<file path="config.mk">
export PLATFORM = asap7
export DESIGN_NAME = execute_stage_mc
export DESIGN_NICKNAME = d
export VERILOG_FILES = /design/src/rtl/exec_pkg.sv /design/src/rtl/adder.sv /design/src/rtl/function_unit.sv /design/src/rtl/mul_div_unit.sv /design/src/rtl/three_to_one_mux.sv /design/src/rtl/execute_stage_mc.sv
export SDC_FILE = /design/constraint.sdc
export NUM_CORES = 2
export LEC_CHECK = 0
export ABC_AREA = 1
export ABC_CLOCK_PERIOD_IN_PS = 905
export BUFFER_PORTS_ARGS = -buffer_cell BUFx2_ASAP7_75t_R
export CAP_MARGIN = 20
export CORE_MARGIN = 2.5
export CORE_UTILIZATION = 52
export CORNER = TC
export CTS_BUF_LIST = BUFx16f_ASAP7_75t_R
export DETAILED_ROUTE_END_ITERATION = 7
export PLACE_DENSITY = 0.86
export SLEW_MARGIN = 20
export SYNTH_ARGS = -nofsm -noshare
export SYNTH_HDL_FRONTEND = slang
export SYNTH_SLANG_ARGS = --single-unit
export TNS_END_PERCENT = 1
</file>
<file path="constraint.sdc">
# times in ps, capacitances in fF
create_clock -name clk -period 905 [get_ports clk]
set_clock_uncertainty 20 [all_clocks]
set_input_delay 226.25 -clock clk [delete_from_list [all_inputs] [get_ports clk]]
set_output_delay 226.25 -clock clk [all_outputs]
set_load 1 [all_outputs]
</file>
<file path="src/rtl/exec_pkg.sv">
`default_nettype none
// +----------------------------------------------------------------------------+
// | exec_pkg                                                                   |
// | Shared encodings for the multi-cycle execute stage.                        |
// | Revision: 1.0                                                              |
// +----------------------------------------------------------------------------+
package exec_pkg;

  localparam logic [1:0] MOP_ALU  = 2'b00;
  localparam logic [1:0] MOP_MUL  = 2'b01;
  localparam logic [1:0] MOP_DIVU = 2'b10;
  localparam logic [1:0] MOP_REMU = 2'b11;

  localparam logic [1:0] MD_ALU  = 2'd0;
  localparam logic [1:0] MD_DATA = 2'd1;
  localparam logic [1:0] MD_SLT  = 2'd2;

  localparam logic [3:0] FS_MOVA = 4'b0000;
  localparam logic [3:0] FS_INC  = 4'b0001;
  localparam logic [3:0] FS_ADD  = 4'b0010;
  localparam logic [3:0] FS_SUB  = 4'b0101;
  localparam logic [3:0] FS_DEC  = 4'b0110;
  localparam logic [3:0] FS_AND  = 4'b1000;
  localparam logic [3:0] FS_OR   = 4'b1001;
  localparam logic [3:0] FS_XOR  = 4'b1010;
  localparam logic [3:0] FS_NOT  = 4'b1011;
  localparam logic [3:0] FS_MOVB = 4'b1100;
  localparam logic [3:0] FS_SRL  = 4'b1101;
  localparam logic [3:0] FS_SLL  = 4'b1110;

  // Divide-by-zero quotient is every bit set, at whatever width is in use.
  localparam logic DIVZ_QUOT_FILL = 1'b1;

  typedef enum logic [1:0] {
    ST_IDLE = 2'd0,
    ST_BUSY = 2'd1,
    ST_HOLD = 2'd2
  } exec_state_e;

endpackage
`default_nettype wire

</file>
<file path="src/rtl/adder.sv">
`default_nettype none
// +----------------------------------------------------------------------------+
// | adder                                                                      |
// | Plain WIDTH-bit adder, carry discarded.                                    |
// | Revision: 1.0                                                              |
// +----------------------------------------------------------------------------+
module adder #(
  parameter int WIDTH = 32
) (
  input  logic [WIDTH-1:0] a_i,
  input  logic [WIDTH-1:0] b_i,
  output logic [WIDTH-1:0] sum_o
);
  assign sum_o = a_i + b_i;
endmodule
`default_nettype wire

</file>
<file path="src/rtl/function_unit.sv">
`default_nettype none
// +----------------------------------------------------------------------------+
// | function_unit                                                              |
// | Single-cycle ALU/shifter with negative, overflow and zero flags.           |
// | Revision: 1.0                                                              |
// +----------------------------------------------------------------------------+
module function_unit
  import exec_pkg::*;
#(
  parameter int DATA_BITS = 32,
  parameter int SH_BITS   = 5
) (
  input  logic [DATA_BITS-1:0] a_i,
  input  logic [DATA_BITS-1:0] b_i,
  input  logic [3:0]           fs_i,
  input  logic [SH_BITS-1:0]   sh_i,
  output logic [DATA_BITS-1:0] f_o,
  output logic                 n_o,
  output logic                 v_o,
  output logic                 z_o
);
  logic [DATA_BITS-1:0] opb;
  logic [DATA_BITS-1:0] sum;
  logic                 cin;
  logic                 arith;

  always_comb begin
    opb   = '0;
    cin   = 1'b0;
    arith = 1'b1;
    case (fs_i)
      FS_MOVA: ;
      FS_INC:  cin = 1'b1;
      FS_ADD:  opb = b_i;
      FS_SUB:  begin opb = ~b_i; cin = 1'b1; end
      FS_DEC:  opb = '1;
      default: arith = 1'b0;
    endcase
  end

  assign sum = a_i + opb + {{(DATA_BITS-1){1'b0}}, cin};

  always_comb begin
    case (fs_i)
      FS_AND:  f_o = a_i & b_i;
      FS_OR:   f_o = a_i | b_i;
      FS_XOR:  f_o = a_i ^ b_i;
      FS_NOT:  f_o = ~a_i;
      FS_MOVB: f_o = b_i;
      FS_SRL:  f_o = b_i >> sh_i;
      FS_SLL:  f_o = b_i << sh_i;
      default: f_o = arith ? sum : '0;
    endcase
  end

  assign n_o = f_o[DATA_BITS-1];
  assign v_o = arith && (a_i[DATA_BITS-1] == opb[DATA_BITS-1]) &&
               (sum[DATA_BITS-1] != a_i[DATA_BITS-1]);
  assign z_o = (f_o == '0);
endmodule
`default_nettype wire

</file>
<file path="src/rtl/mul_div_unit.sv">
`default_nettype none
// +----------------------------------------------------------------------------+
// | mul_div_unit                                                               |
// | Iterative unsigned shift-add multiply / restoring divide, one bit a cycle. |
// | Revision: 1.0                                                              |
// +----------------------------------------------------------------------------+
module mul_div_unit
  import exec_pkg::*;
#(
  parameter int DATA_BITS = 32
) (
  input  logic                 clk,
  input  logic                 rst,
  input  logic                 start_i,
  input  logic [1:0]           op_i,
  input  logic [DATA_BITS-1:0] a_i,
  input  logic [DATA_BITS-1:0] b_i,
  input  logic                 flush_i,
  output logic                 busy_o,
  output logic                 done_o,
  output logic [DATA_BITS-1:0] value_o
);
  localparam int W  = DATA_BITS;
  localparam int CW = $clog2(DATA_BITS + 1);

  logic          busy_q, busy_d;
  logic [CW-1:0] count_q, count_d;
  logic [1:0]    op_q, op_d;
  logic [W-1:0]  a_q, a_d, b_q, b_d, acc_q, acc_d, sh_q, sh_d;
  logic [W:0]    trial;

  // sh_q holds the multiplier (MSB first) or the dividend being consumed
  // while quotient bits shift in behind it.
  assign trial = {acc_q, sh_q[W-1]} - {1'b0, b_q};

  always_comb begin
    busy_d  = busy_q;
    count_d = count_q;
    op_d    = op_q;
    a_d     = a_q;
    b_d     = b_q;
    acc_d   = acc_q;
    sh_d    = sh_q;
    if (flush_i) begin
      busy_d  = 1'b0;
      count_d = '0;
    end else if (start_i) begin
      busy_d  = 1'b1;
      count_d = CW'(DATA_BITS);
      op_d    = op_i;
      a_d     = a_i;
      b_d     = b_i;
      acc_d   = '0;
      sh_d    = (op_i == MOP_MUL) ? b_i : a_i;
    end else if (busy_q) begin
      if (count_q == '0) begin
        busy_d = 1'b0;
      end else begin
        count_d = count_q - CW'(1);
        if (op_q == MOP_MUL) begin
          acc_d = {acc_q[W-2:0], 1'b0} + (sh_q[W-1] ? a_q : '0);
          sh_d  = {sh_q[W-2:0], 1'b0};
        end else if (!trial[W]) begin
          acc_d = trial[W-1:0];
          sh_d  = {sh_q[W-2:0], 1'b1};
        end else begin
          acc_d = {acc_q[W-2:0], sh_q[W-1]};
          sh_d  = {sh_q[W-2:0], 1'b0};
        end
      end
    end
  end

  always_ff @(posedge clk or posedge rst) begin
    if (rst) begin
      busy_q  <= 1'b0;
      count_q <= '0;
      op_q    <= MOP_ALU;
      a_q     <= '0;
      b_q     <= '0;
      acc_q   <= '0;
      sh_q    <= '0;
    end else begin
      busy_q  <= busy_d;
      count_q <= count_d;
      op_q    <= op_d;
      a_q     <= a_d;
      b_q     <= b_d;
      acc_q   <= acc_d;
      sh_q    <= sh_d;
    end
  end

  assign busy_o = busy_q;
  assign done_o = busy_q && (count_q == '0);

  always_comb begin
    case (op_q)
      MOP_DIVU: value_o = (b_q == '0) ? {DATA_BITS{DIVZ_QUOT_FILL}} : sh_q;
      MOP_REMU: value_o = (b_q == '0) ? a_q : acc_q;
      default:  value_o = acc_q;
    endcase
  end
endmodule
`default_nettype wire

</file>
<file path="src/rtl/three_to_one_mux.sv">
`default_nettype none
// +----------------------------------------------------------------------------+
// | three_to_one_mux                                                           |
// | Three-input selector; the unused fourth code returns input 0.              |
// | Revision: 1.0                                                              |
// +----------------------------------------------------------------------------+
module three_to_one_mux #(
  parameter int WIDTH = 32
) (
  input  logic [1:0]       sel_i,
  input  logic [WIDTH-1:0] d0_i,
  input  logic [WIDTH-1:0] d1_i,
  input  logic [WIDTH-1:0] d2_i,
  output logic [WIDTH-1:0] y_o
);
  always_comb begin
    case (sel_i)
      2'd1:    y_o = d1_i;
      2'd2:    y_o = d2_i;
      default: y_o = d0_i;
    endcase
  end
endmodule
`default_nettype wire

</file>
<file path="src/rtl/execute_stage_mc.sv">
`default_nettype none
// +----------------------------------------------------------------------------+
// | execute_stage_mc                                                           |
// | Stallable execute stage: single-cycle ALU plus iterative MUL/DIVU.         |
// | Revision: 1.0                                                              |
// +----------------------------------------------------------------------------+
module execute_stage_mc
  import exec_pkg::*;
#(
  parameter int DATA_BITS             = 32,
  parameter int REG_ADDR_WIDTH        = 5,
  parameter int PROGRAM_COUNTER_WIDTH = 32
) (
  input  logic                             clk,
  input  logic                             rst,
  input  logic                             in_valid,
  output logic                             in_ready,
  input  logic                             flush,
  input  logic                             RW,
  input  logic [REG_ADDR_WIDTH-1:0]        DA,
  input  logic [1:0]                       MD,
  input  logic [3:0]                       FS,
  input  logic [REG_ADDR_WIDTH-1:0]        SH,
  input  logic [1:0]                       MOP,
  input  logic [DATA_BITS-1:0]             BUSA,
  input  logic [DATA_BITS-1:0]             BUSB,
  input  logic [DATA_BITS-1:0]             DData,
  input  logic [PROGRAM_COUNTER_WIDTH-1:0] pc_min_two,
  output logic                             out_valid,
  input  logic                             out_ready,
  output logic                             RW_WB,
  output logic [REG_ADDR_WIDTH-1:0]        DA_WB,
  output logic [1:0]                       MD_WB,
  output logic [DATA_BITS-1:0]             result,
  output logic [DATA_BITS-1:0]             DData_next,
  output logic                             determinate,
  output logic [DATA_BITS-1:0]             BrA,
  output logic                             zero,
  output logic [DATA_BITS-1:0]             forward_data,
  output logic                             fwd_valid
);
  exec_state_e state_q, state_d;

  logic [DATA_BITS-1:0] alu_f, md_value, pc_ext;
  logic                 alu_n, alu_v, alu_det;
  logic                 md_busy, md_done;
  logic                 slot_free, accept, load_alu, load_md, start_md;

  logic                      out_valid_q, out_valid_d, rw_wb_q, rw_wb_d, det_q, det_d;
  logic [REG_ADDR_WIDTH-1:0] da_wb_q, da_wb_d, pda_q, pda_d;
  logic [1:0]                md_wb_q, md_wb_d, pmd_q, pmd_d;
  logic [DATA_BITS-1:0]      result_q, result_d, dd_q, dd_d, pdd_q, pdd_d;
  logic                      prw_q, prw_d;
  logic                      unused_md_busy;

  function_unit #(.DATA_BITS(DATA_BITS), .SH_BITS(REG_ADDR_WIDTH)) u_fu (
    .a_i(BUSA), .b_i(BUSB), .fs_i(FS), .sh_i(SH),
    .f_o(alu_f), .n_o(alu_n), .v_o(alu_v), .z_o(zero)
  );
  assign alu_det = alu_n ^ alu_v;

  generate
    if (PROGRAM_COUNTER_WIDTH == DATA_BITS) begin : g_pc_full
      assign pc_ext = pc_min_two;
    end else begin : g_pc_pad
      assign pc_ext = {{(DATA_BITS-PROGRAM_COUNTER_WIDTH){1'b0}}, pc_min_two};
    end
  endgenerate

  adder #(.WIDTH(DATA_BITS)) u_bra (.a_i(pc_ext), .b_i(BUSB), .sum_o(BrA));

  three_to_one_mux #(.WIDTH(DATA_BITS)) u_fwd (
    .sel_i(MD), .d0_i(alu_f), .d1_i(DData),
    .d2_i({{(DATA_BITS-1){1'b0}}, alu_det}), .y_o(forward_data)
  );

  mul_div_unit #(.DATA_BITS(DATA_BITS)) u_md (
    .clk(clk), .rst(rst), .start_i(start_md), .op_i(MOP), .a_i(BUSA), .b_i(BUSB),
    .flush_i(flush), .busy_o(md_busy), .done_o(md_done), .value_o(md_value)
  );
  assign unused_md_busy = md_busy;

  always_ff @(posedge clk or posedge rst) begin
    if (rst) state_q <= ST_IDLE;
    else     state_q <= state_d;
  end

  always_comb begin
    state_d = state_q;
    case (state_q)
      ST_IDLE: if (start_md) state_d = ST_BUSY;
      ST_BUSY: if (md_done) state_d = load_md ? ST_IDLE : ST_HOLD;
      ST_HOLD: if (load_md) state_d = ST_IDLE;
      default: state_d = ST_IDLE;
    endcase
    if (flush) state_d = ST_IDLE;
  end

  always_comb begin
    slot_free = !out_valid_q || out_ready;
    in_ready  = (state_q == ST_IDLE) && slot_free && !flush;
    accept    = in_valid && in_ready;
    load_alu  = accept && (MOP == MOP_ALU);
    start_md  = accept && (MOP != MOP_ALU);
    load_md   = !flush && slot_free &&
                (((state_q == ST_BUSY) && md_done) || (state_q == ST_HOLD));
    fwd_valid = in_valid && (MOP == MOP_ALU) && (state_q == ST_IDLE);
  end

  // Control for a multi-cycle op waits here until its result is ready.
  always_comb begin
    prw_d = prw_q;
    pda_d = pda_q;
    pmd_d = pmd_q;
    pdd_d = pdd_q;
    if (start_md) begin
      prw_d = RW;
      pda_d = DA;
      pmd_d = MD;
      pdd_d = DData;
    end
  end

  always_comb begin
    out_valid_d = out_valid_q;
    rw_wb_d     = rw_wb_q;
    da_wb_d     = da_wb_q;
    md_wb_d     = md_wb_q;
    result_d    = result_q;
    dd_d        = dd_q;
    det_d       = det_q;
    if (out_valid_q && out_ready) out_valid_d = 1'b0;
    if (load_alu) begin
      out_valid_d = 1'b1;
      rw_wb_d     = RW;
      da_wb_d     = DA;
      md_wb_d     = MD;
      result_d    = alu_f;
      dd_d        = DData;
      det_d       = alu_det;
    end else if (load_md) begin
      out_valid_d = 1'b1;
      rw_wb_d     = prw_q;
      da_wb_d     = pda_q;
      md_wb_d     = pmd_q;
      result_d    = md_value;
      dd_d        = pdd_q;
      det_d       = 1'b0;
    end
    if (flush) out_valid_d = 1'b0;
  end

  always_ff @(posedge clk or posedge rst) begin
    if (rst) begin
      out_valid_q <= 1'b0;
      rw_wb_q     <= 1'b0;
      da_wb_q     <= '0;
      md_wb_q     <= '0;
      result_q    <= '0;
      dd_q        <= '0;
      det_q       <= 1'b0;
      prw_q       <= 1'b0;
      pda_q       <= '0;
      pmd_q       <= '0;
      pdd_q       <= '0;
    end else begin
      out_valid_q <= out_valid_d;
      rw_wb_q     <= rw_wb_d;
      da_wb_q     <= da_wb_d;
      md_wb_q     <= md_wb_d;
      result_q    <= result_d;
      dd_q        <= dd_d;
      det_q       <= det_d;
      prw_q       <= prw_d;
      pda_q       <= pda_d;
      pmd_q       <= pmd_d;
      pdd_q       <= pdd_d;
    end
  end

  assign out_valid   = out_valid_q;
  assign RW_WB       = rw_wb_q;
  assign DA_WB       = da_wb_q;
  assign MD_WB       = md_wb_q;
  assign result      = result_q;
  assign DData_next  = dd_q;
  assign determinate = det_q;
endmodule
`default_nettype wire

</file>
Yosys cells after proc, flatten, opt, wreduce, memory -nomap -nowiden
Index checks and enable logic that the tools add are counted.
{"block": "op_classes", "add_sub_neg": 6, "n_eq_ne": 26, "n_shift": 2, "muxes": 51, "n_bitwise": 7, "reduce_logical": 35}
{"cell": "32-bit 2-to-1 mux", "count": 17}
{"cell": "32-bit one-hot mux with 7 select lines", "count": 1}
{"cell": "32-bit one-hot mux with 2 select lines", "count": 2}
{"cell": "32-bit adder", "count": 3}
{"cell": "32-bit one-hot mux with 3 select lines", "count": 1}
{"cell": "32-bit zero test", "count": 2}
{"cell": "32-bit NOT", "count": 2}
{"cell": "33-bit by 32-bit subtractor with 33-bit output", "count": 1}
{"cell": "32-bit by 1-bit adder with 32-bit output", "count": 1}
{"cell": "32-bit bitwise AND", "count": 1}
{"cell": "32-bit bitwise OR", "count": 1}
{"cell": "32-bit by 5-bit left shift with 32-bit output", "count": 1}
{"cell": "32-bit by 5-bit >> shifter with 32-bit output", "count": 1}
{"cell": "32-bit XOR", "count": 1}
{"cell": "4-bit equality test, second input constant", "count": 7}
{"cell": "6-bit 2-to-1 mux", "count": 4}
{"cell": "1-bit 2-to-1 mux", "count": 16}
{"cell": "1-bit logical AND", "count": 14}
{"cell": "2-bit 2-to-1 mux", "count": 7}
{"cell": "3-bit != test, second input constant", "count": 4}
{"cell": "5-bit 2-to-1 mux", "count": 2}
{"cell": "2-bit by 1-bit equality test with 1-bit output, second input constant", "count": 4}
{"cell": "2-bit equality test, second input constant", "count": 4}
{"cell": "4-bit by 3-bit equality test with 1-bit output, second input constant", "count": 2}
{"cell": "21 further kinds", "count": 28}
{"block": "totals", "reg_bits": 253, "inputBits": 152, "out_inout_bits": 141, "word_cells": 146}

Depth between registers and ports, before layout
{"block": "logic_depth", "ltp_word": 9, "depth_mapped": 24, "mapped_depth_nobuf": 22}

By module
From an unflattened synthesis, not the netlist that was laid out.
{"block": "hier_totals", "cells_unflattened": 4933, "hier_area_um2": 545.336}
{"mod": "mul_div_unit", "n_inst": 1, "cells_per_inst": 1924, "area_each_um2": 220.143, "seq_area_each_um2": 51.934}
{"mod": "function_unit", "n_inst": 1, "cells_per_inst": 1591, "area_each_um2": 150.684, "seq_area_each_um2": 0.000}
{"mod": "execute_stage_mc", "n_inst": 1, "cells_per_inst": 680, "area_each_um2": 98.838, "seq_area_each_um2": 43.973}
{"mod": "adder", "n_inst": 1, "cells_per_inst": 498, "area_each_um2": 52.940, "seq_area_each_um2": 0.000}
{"mod": "three_to_one_mux", "n_inst": 1, "cells_per_inst": 240, "area_each_um2": 22.730, "seq_area_each_um2": 0.000}

Worst setup path after synthesis
Ideal clock, no wire load.
{"block": "synth_path", "path_type": "in2out", "startpoint": "input FS[3]", "endpoint": "output zero", "t_arrival_ps": 702.9, "required_time_ps": 658.8, "setup_slack_ps": -44.1, "path_stages": 22, "n_path_buf": 3, "cell_sequence": "BUFx6f > NOR2x2 > NAND2x2 > BUFx12f > BUFx12f > INVx1 > AO21x1 > FAx1 > INVx1 > FAx1 > INVx1 > OAI21x1 > AOI21x1 > NAND3x1 > AO21x1 > NAND2x1 > AOI21x1 > AOI21x1 > NAND2x1 > NOR2x1 > NAND2x1 > NOR3x1"}
{"block": "synth_via", "elab_chain_len": 7, "word_cells_on_any_way": 22, "cone_classes": "2 x add/sub; 11 x eq/ne; 5 x mux; 4 x reduce/logical"}
{"item": "from (decl)", "line_no": "execute_stage_mc.sv:22", "rtl": "input logic [3:0] FS,"}
{"item": "4-bit by 3-bit equality test with 1-bit output, or another cell as far along", "line_no": "function_unit.sv:31", "rtl": "case (fs_i)"}
{"item": "32-bit one-hot mux with 3 select lines / 2-bit OR reduction (equally long branches)"}
{"item": "32-bit adder / 1-bit 2-to-1 mux (equally long branches)", "line_no": "function_unit.sv:41, function_unit.sv:31"}
{"item": "32-bit by 1-bit adder with 32-bit output", "line_no": "function_unit.sv:41", "rtl": "assign sum = a_i + opb + {{(DATA_BITS-1){1'b0}}, cin};"}
{"item": "32-bit 2-to-1 mux", "line_no": "function_unit.sv:52", "rtl": "default: f_o = arith ? sum : '0;"}
{"item": "32-bit one-hot mux with 7 select lines (*)", "line_no": "function_unit.sv:44", "rtl": "case (fs_i)"}
{"item": "32-bit zero test (*)", "line_no": "function_unit.sv:59", "rtl": "assign z_o = (f_o == '0);"}
{"item": "to (decl)", "line_no": "execute_stage_mc.sv:38", "rtl": "output logic zero,"}
Mark *: on every way between the ends. The rest lies on a longest branch, timed or not.

Final worst setup path
{"block": "layout_path", "startpoint": "input FS[1]", "endpoint": "output zero"}
Same word-level chain as after synthesis.

==> metrics.md <==
| Metric | Value |
|---|---|
| Power Dens Cells | `4100 nW/um^2` |
| Final Non-Filler Cells | `4865` |
| Sum of negative setup slack | `-311 ps` |
| Setup slack after layout | `-38.2 ps` |
| Sink Count | `253` |
| Remaining global-route overflow | `0` |
| Multi-input gate area | `309 sq um` |
| Synthesized area | `444 sq um` |
| Critical path required time | `659 ps` |
| Util after Layout | `59.9%` |
| Ys flop type | `DFFASRHQNx1` |
| Ys Warns | `1` |
| Pin count of the biggest net entering global routing | `130` |
| Area added between synthesis and finish | `13.7%` |
| Seq/Total Area, Yosys | `21.6%` |
| Worst setup EP type | `output port` |
| Pre-Repair DR Iteration Count | `5` |
| Reg clk slew, reported paths | `19 ps` |
| Detailed Place HPWL | `11.7 mm` |
| Hold Fails Final Rpt | `0` |
| DP Area | `495 sq um` |
| Gate Count Post-Synth | `3950` |
| First-pass GRT wire length | `20.5 mm` |
| Top-level I/O count | `293` |
| Hold Buf Count CTS | `0` |
| RSZ-0062 raised after global routing | `true` |
| Die area | `1170 sq um` |
| Placed insts | `4826` |
| Final instance area | `505 sq um` |
| Clock latency on the worst-skew pair | `76 ps` |
| Vias per cell | `8.14` |
| Crit path kind | `in -> out` |
| Vias in the first global route | `34100` |
| Layout Nets | `4746` |
| Vias | `39600` |
| Worst setup SP type | `input port` |
| TritonCTS Buffers | `16` |
| Post-synth top area share | `21.6%` |
| Antenna viol nets, final | `0` |
| Bufs on Longest Clock Path | `3` |
| Worst hold path class | `reg -> reg` |
| Tmin final | `943 ps` |
| # Max-Cap Violations | `0` |
| Placer Congestion | `0.699` |
| Share of layout cells above drive strength 1 | `28.3%` |
| Commonest non-fill, non-tap cell in the layout | `AO21x1` |
| Synth area leader | `DFFASRHQNx1` |
| Worst vdd ir | `2.08 mV` |
| Total wire length | `14.2 mm` |
| H-tree Lvls | `1` |
| Critical Path AT | `697 ps` |
| Async SR Flop Fraction | `100%` |
| Max Fanout on Critical Path | `4` |
| Worst-margin pin slew | `255 ps` |
| DR WL/cell | `2.93 um` |
| Setup WS pre-CTS | `-50.7 ps` |
| Sequential cell area | `95.9 sq um` |
| Lkg Pwr | `0.402 uW` |
| Fmax | `1060 MHz` |
| # diodes | `0` |
| Synth top area cells | `DFFASRHQNx1 (22%), AO21x1 (11%), NOR2x1 (9.7%), NAND2x1 (7.1%), AOI21x1 (6.6%)` |
| Status | `finished, violations left` |
| Core area | `842 sq um` |
| Most frequent cells in the layout | `AO21x1 (581), NOR2x1 (489), INVx1 (477)` |
| Slew headroom | `20.4%` |
| Die height | `34.2 um` |
| CTS tree | `done` |
| Distinct cells, synth | `44` |
| GRT Total Usage | `13.9%` |
| Mean Syn Cell Area | `0.112 sq um` |
| Num rows | `107` |
| 1st-iter DRT viols | `1091` |
| Fin crit share | `104%` |
| Initial Util | `52.7%` |
| Remaining DRCs | `0` |
| Slew Viols, Final | `0` |
| Layout fillers | `4031` |
| Failing checks | `setup timing` |
| FF+latch count, synth | `253` |
| Die X-Extent | `34.2 um` |
| Final setup fails | `21` |
| I/O Buffers | `292` |
| Root Buffer | `BUFx16f` |
## worst max-delay path, cell delays in order
cell and delay [ps]:
BUFx3 19, BUFx6f 19, BUFx3 19, INVx1 10
NAND2x1 13, NOR2x1 17, FAx1 30, INVx1 27
FAx1 29, INVx1 24, OAI21x1 18, AOI21x1 30
AOI21x1 25, BUFx3 25, NOR3x1 16, NOR2x1 17
AOI21x1 15, AOI21x1 17, NAND2x1 19, NOR2x1 14
NAND2x1 17, NOR3x1 19, BUFx3 23
## state kept, by name (all words and copies together) (netlist names), 2 cells and up
name,cells
DData_next,32
pdd_q,32
result,32
u_md.a_q,32
u_md.acc_q,32
u_md.b_q,32
u_md.sh_q,32
u_md.count_q,6
DA_WB,5
pda_q,5
MD_WB,2
pmd_q,2
state_q,2
u_md.op_q,2
## timing repair
item                       4_1_cts  5_1_grt
gates resized for setup         18       16
setup endpoints to repair       28       29
gates cloned                     0        0
pin swaps                       27       12
setup buffers                    3        1
## worst paths after layout
| kind | startpoint | end | slack, ps | depth (start not counted) |
|---|---|---|---|---|
| worst min register to register | pdd_q[21] | DData_next[21] | 34 | 1 |
| worst min-delay path | pdd_q[21] | DData_next[21] | 34 | 1 |
| worst max register to register | u_md.b_q[29] | result[24] | 289 | 10 |
| max in group asynchronous | rst | u_md.b_q[1] | 557 | 4 |
| worst max-delay path | FS[1] | zero | -38 | 23 |
| min in group asynchronous | rst | pdd_q[23] | 146 | 2 |
## power by group
part | internal, uW | leakage, uW | total (uW) | switching [uW]
logic | 569 | 0.349 | 1210 | 645
registers | 460 | 0.0425 | 579 | 118
clock network | 138 | 0.0102 | 275 | 137
## final cells by class
| cell class | count | area share [%] |
|---|---|---|
| clock buffers | 17 | 1.08 |
| clock inverters | 11 | 0.315 |
| inverters | 499 | 4.43 |
| multi-input cells | 2966 | 61.2 |
| flip-flops and latches | 253 | 19.0 |
| well taps | 268 | 1.55 |
| tie cells | 253 | 2.19 |
| repair buffers | 598 | 10.3 |
## cells in the mapped netlist (38+ instances only)
cell type and instances:
AND3x1 78, AOI211x1 44, OAI21x1 201, BUFx2 219
DFFASRHQNx1 253, AOI21x1 251, OA21x2 119, AND2x2 264
AO21x1 581, INVx1 484, NOR2x1 494, OAI22x1 38
OR3x1 62, AO32x1 42, XOR2x2 107, XNOR2x2 52
AO221x1 48, NAND2x1 359
## cell families (layout without fill, tap and decap cells)
kind of cell	Yosys count	count (layout)	share of synthesized area (%)
buffers and inverters	730	1125	8.95
XOR/XNOR	161	161	5.82
other	1	253	0.00985
adder cells (fa/ha/maj)	13	13	0.499
flip-flops	253	253	21.6
AND/OR/NAND/NOR	1365	1365	28.2
AO/OA/AOI/OAI	1427	1427	34.9
## per-stage QoR
step,power (uW),hold WS (ps)
after detailed placement,1780,38.2
after global placement,1760,37.5
after CTS,2050,32.9
after floorplan,1520,36.1
final,2070,34.5
after global routing,2130,38.8
## routing by layer
layer / wire [um] / up-vias / GRT usage (%) / share of wire (%)
M5: 766 / 20 / 4.47 / 5.4
M2: 3850 / 20900 / 29.1 / 27
M1: - / 14200 / - / -
M4: 2840 / 481 / 6.21 / 20
M6: 21 / 2 / 0 / 0.15
M7: 0 / - / 0 / 0
M3: 6760 / 4086 / 28.0 / 48
Power figures use the tool's default switching activity.
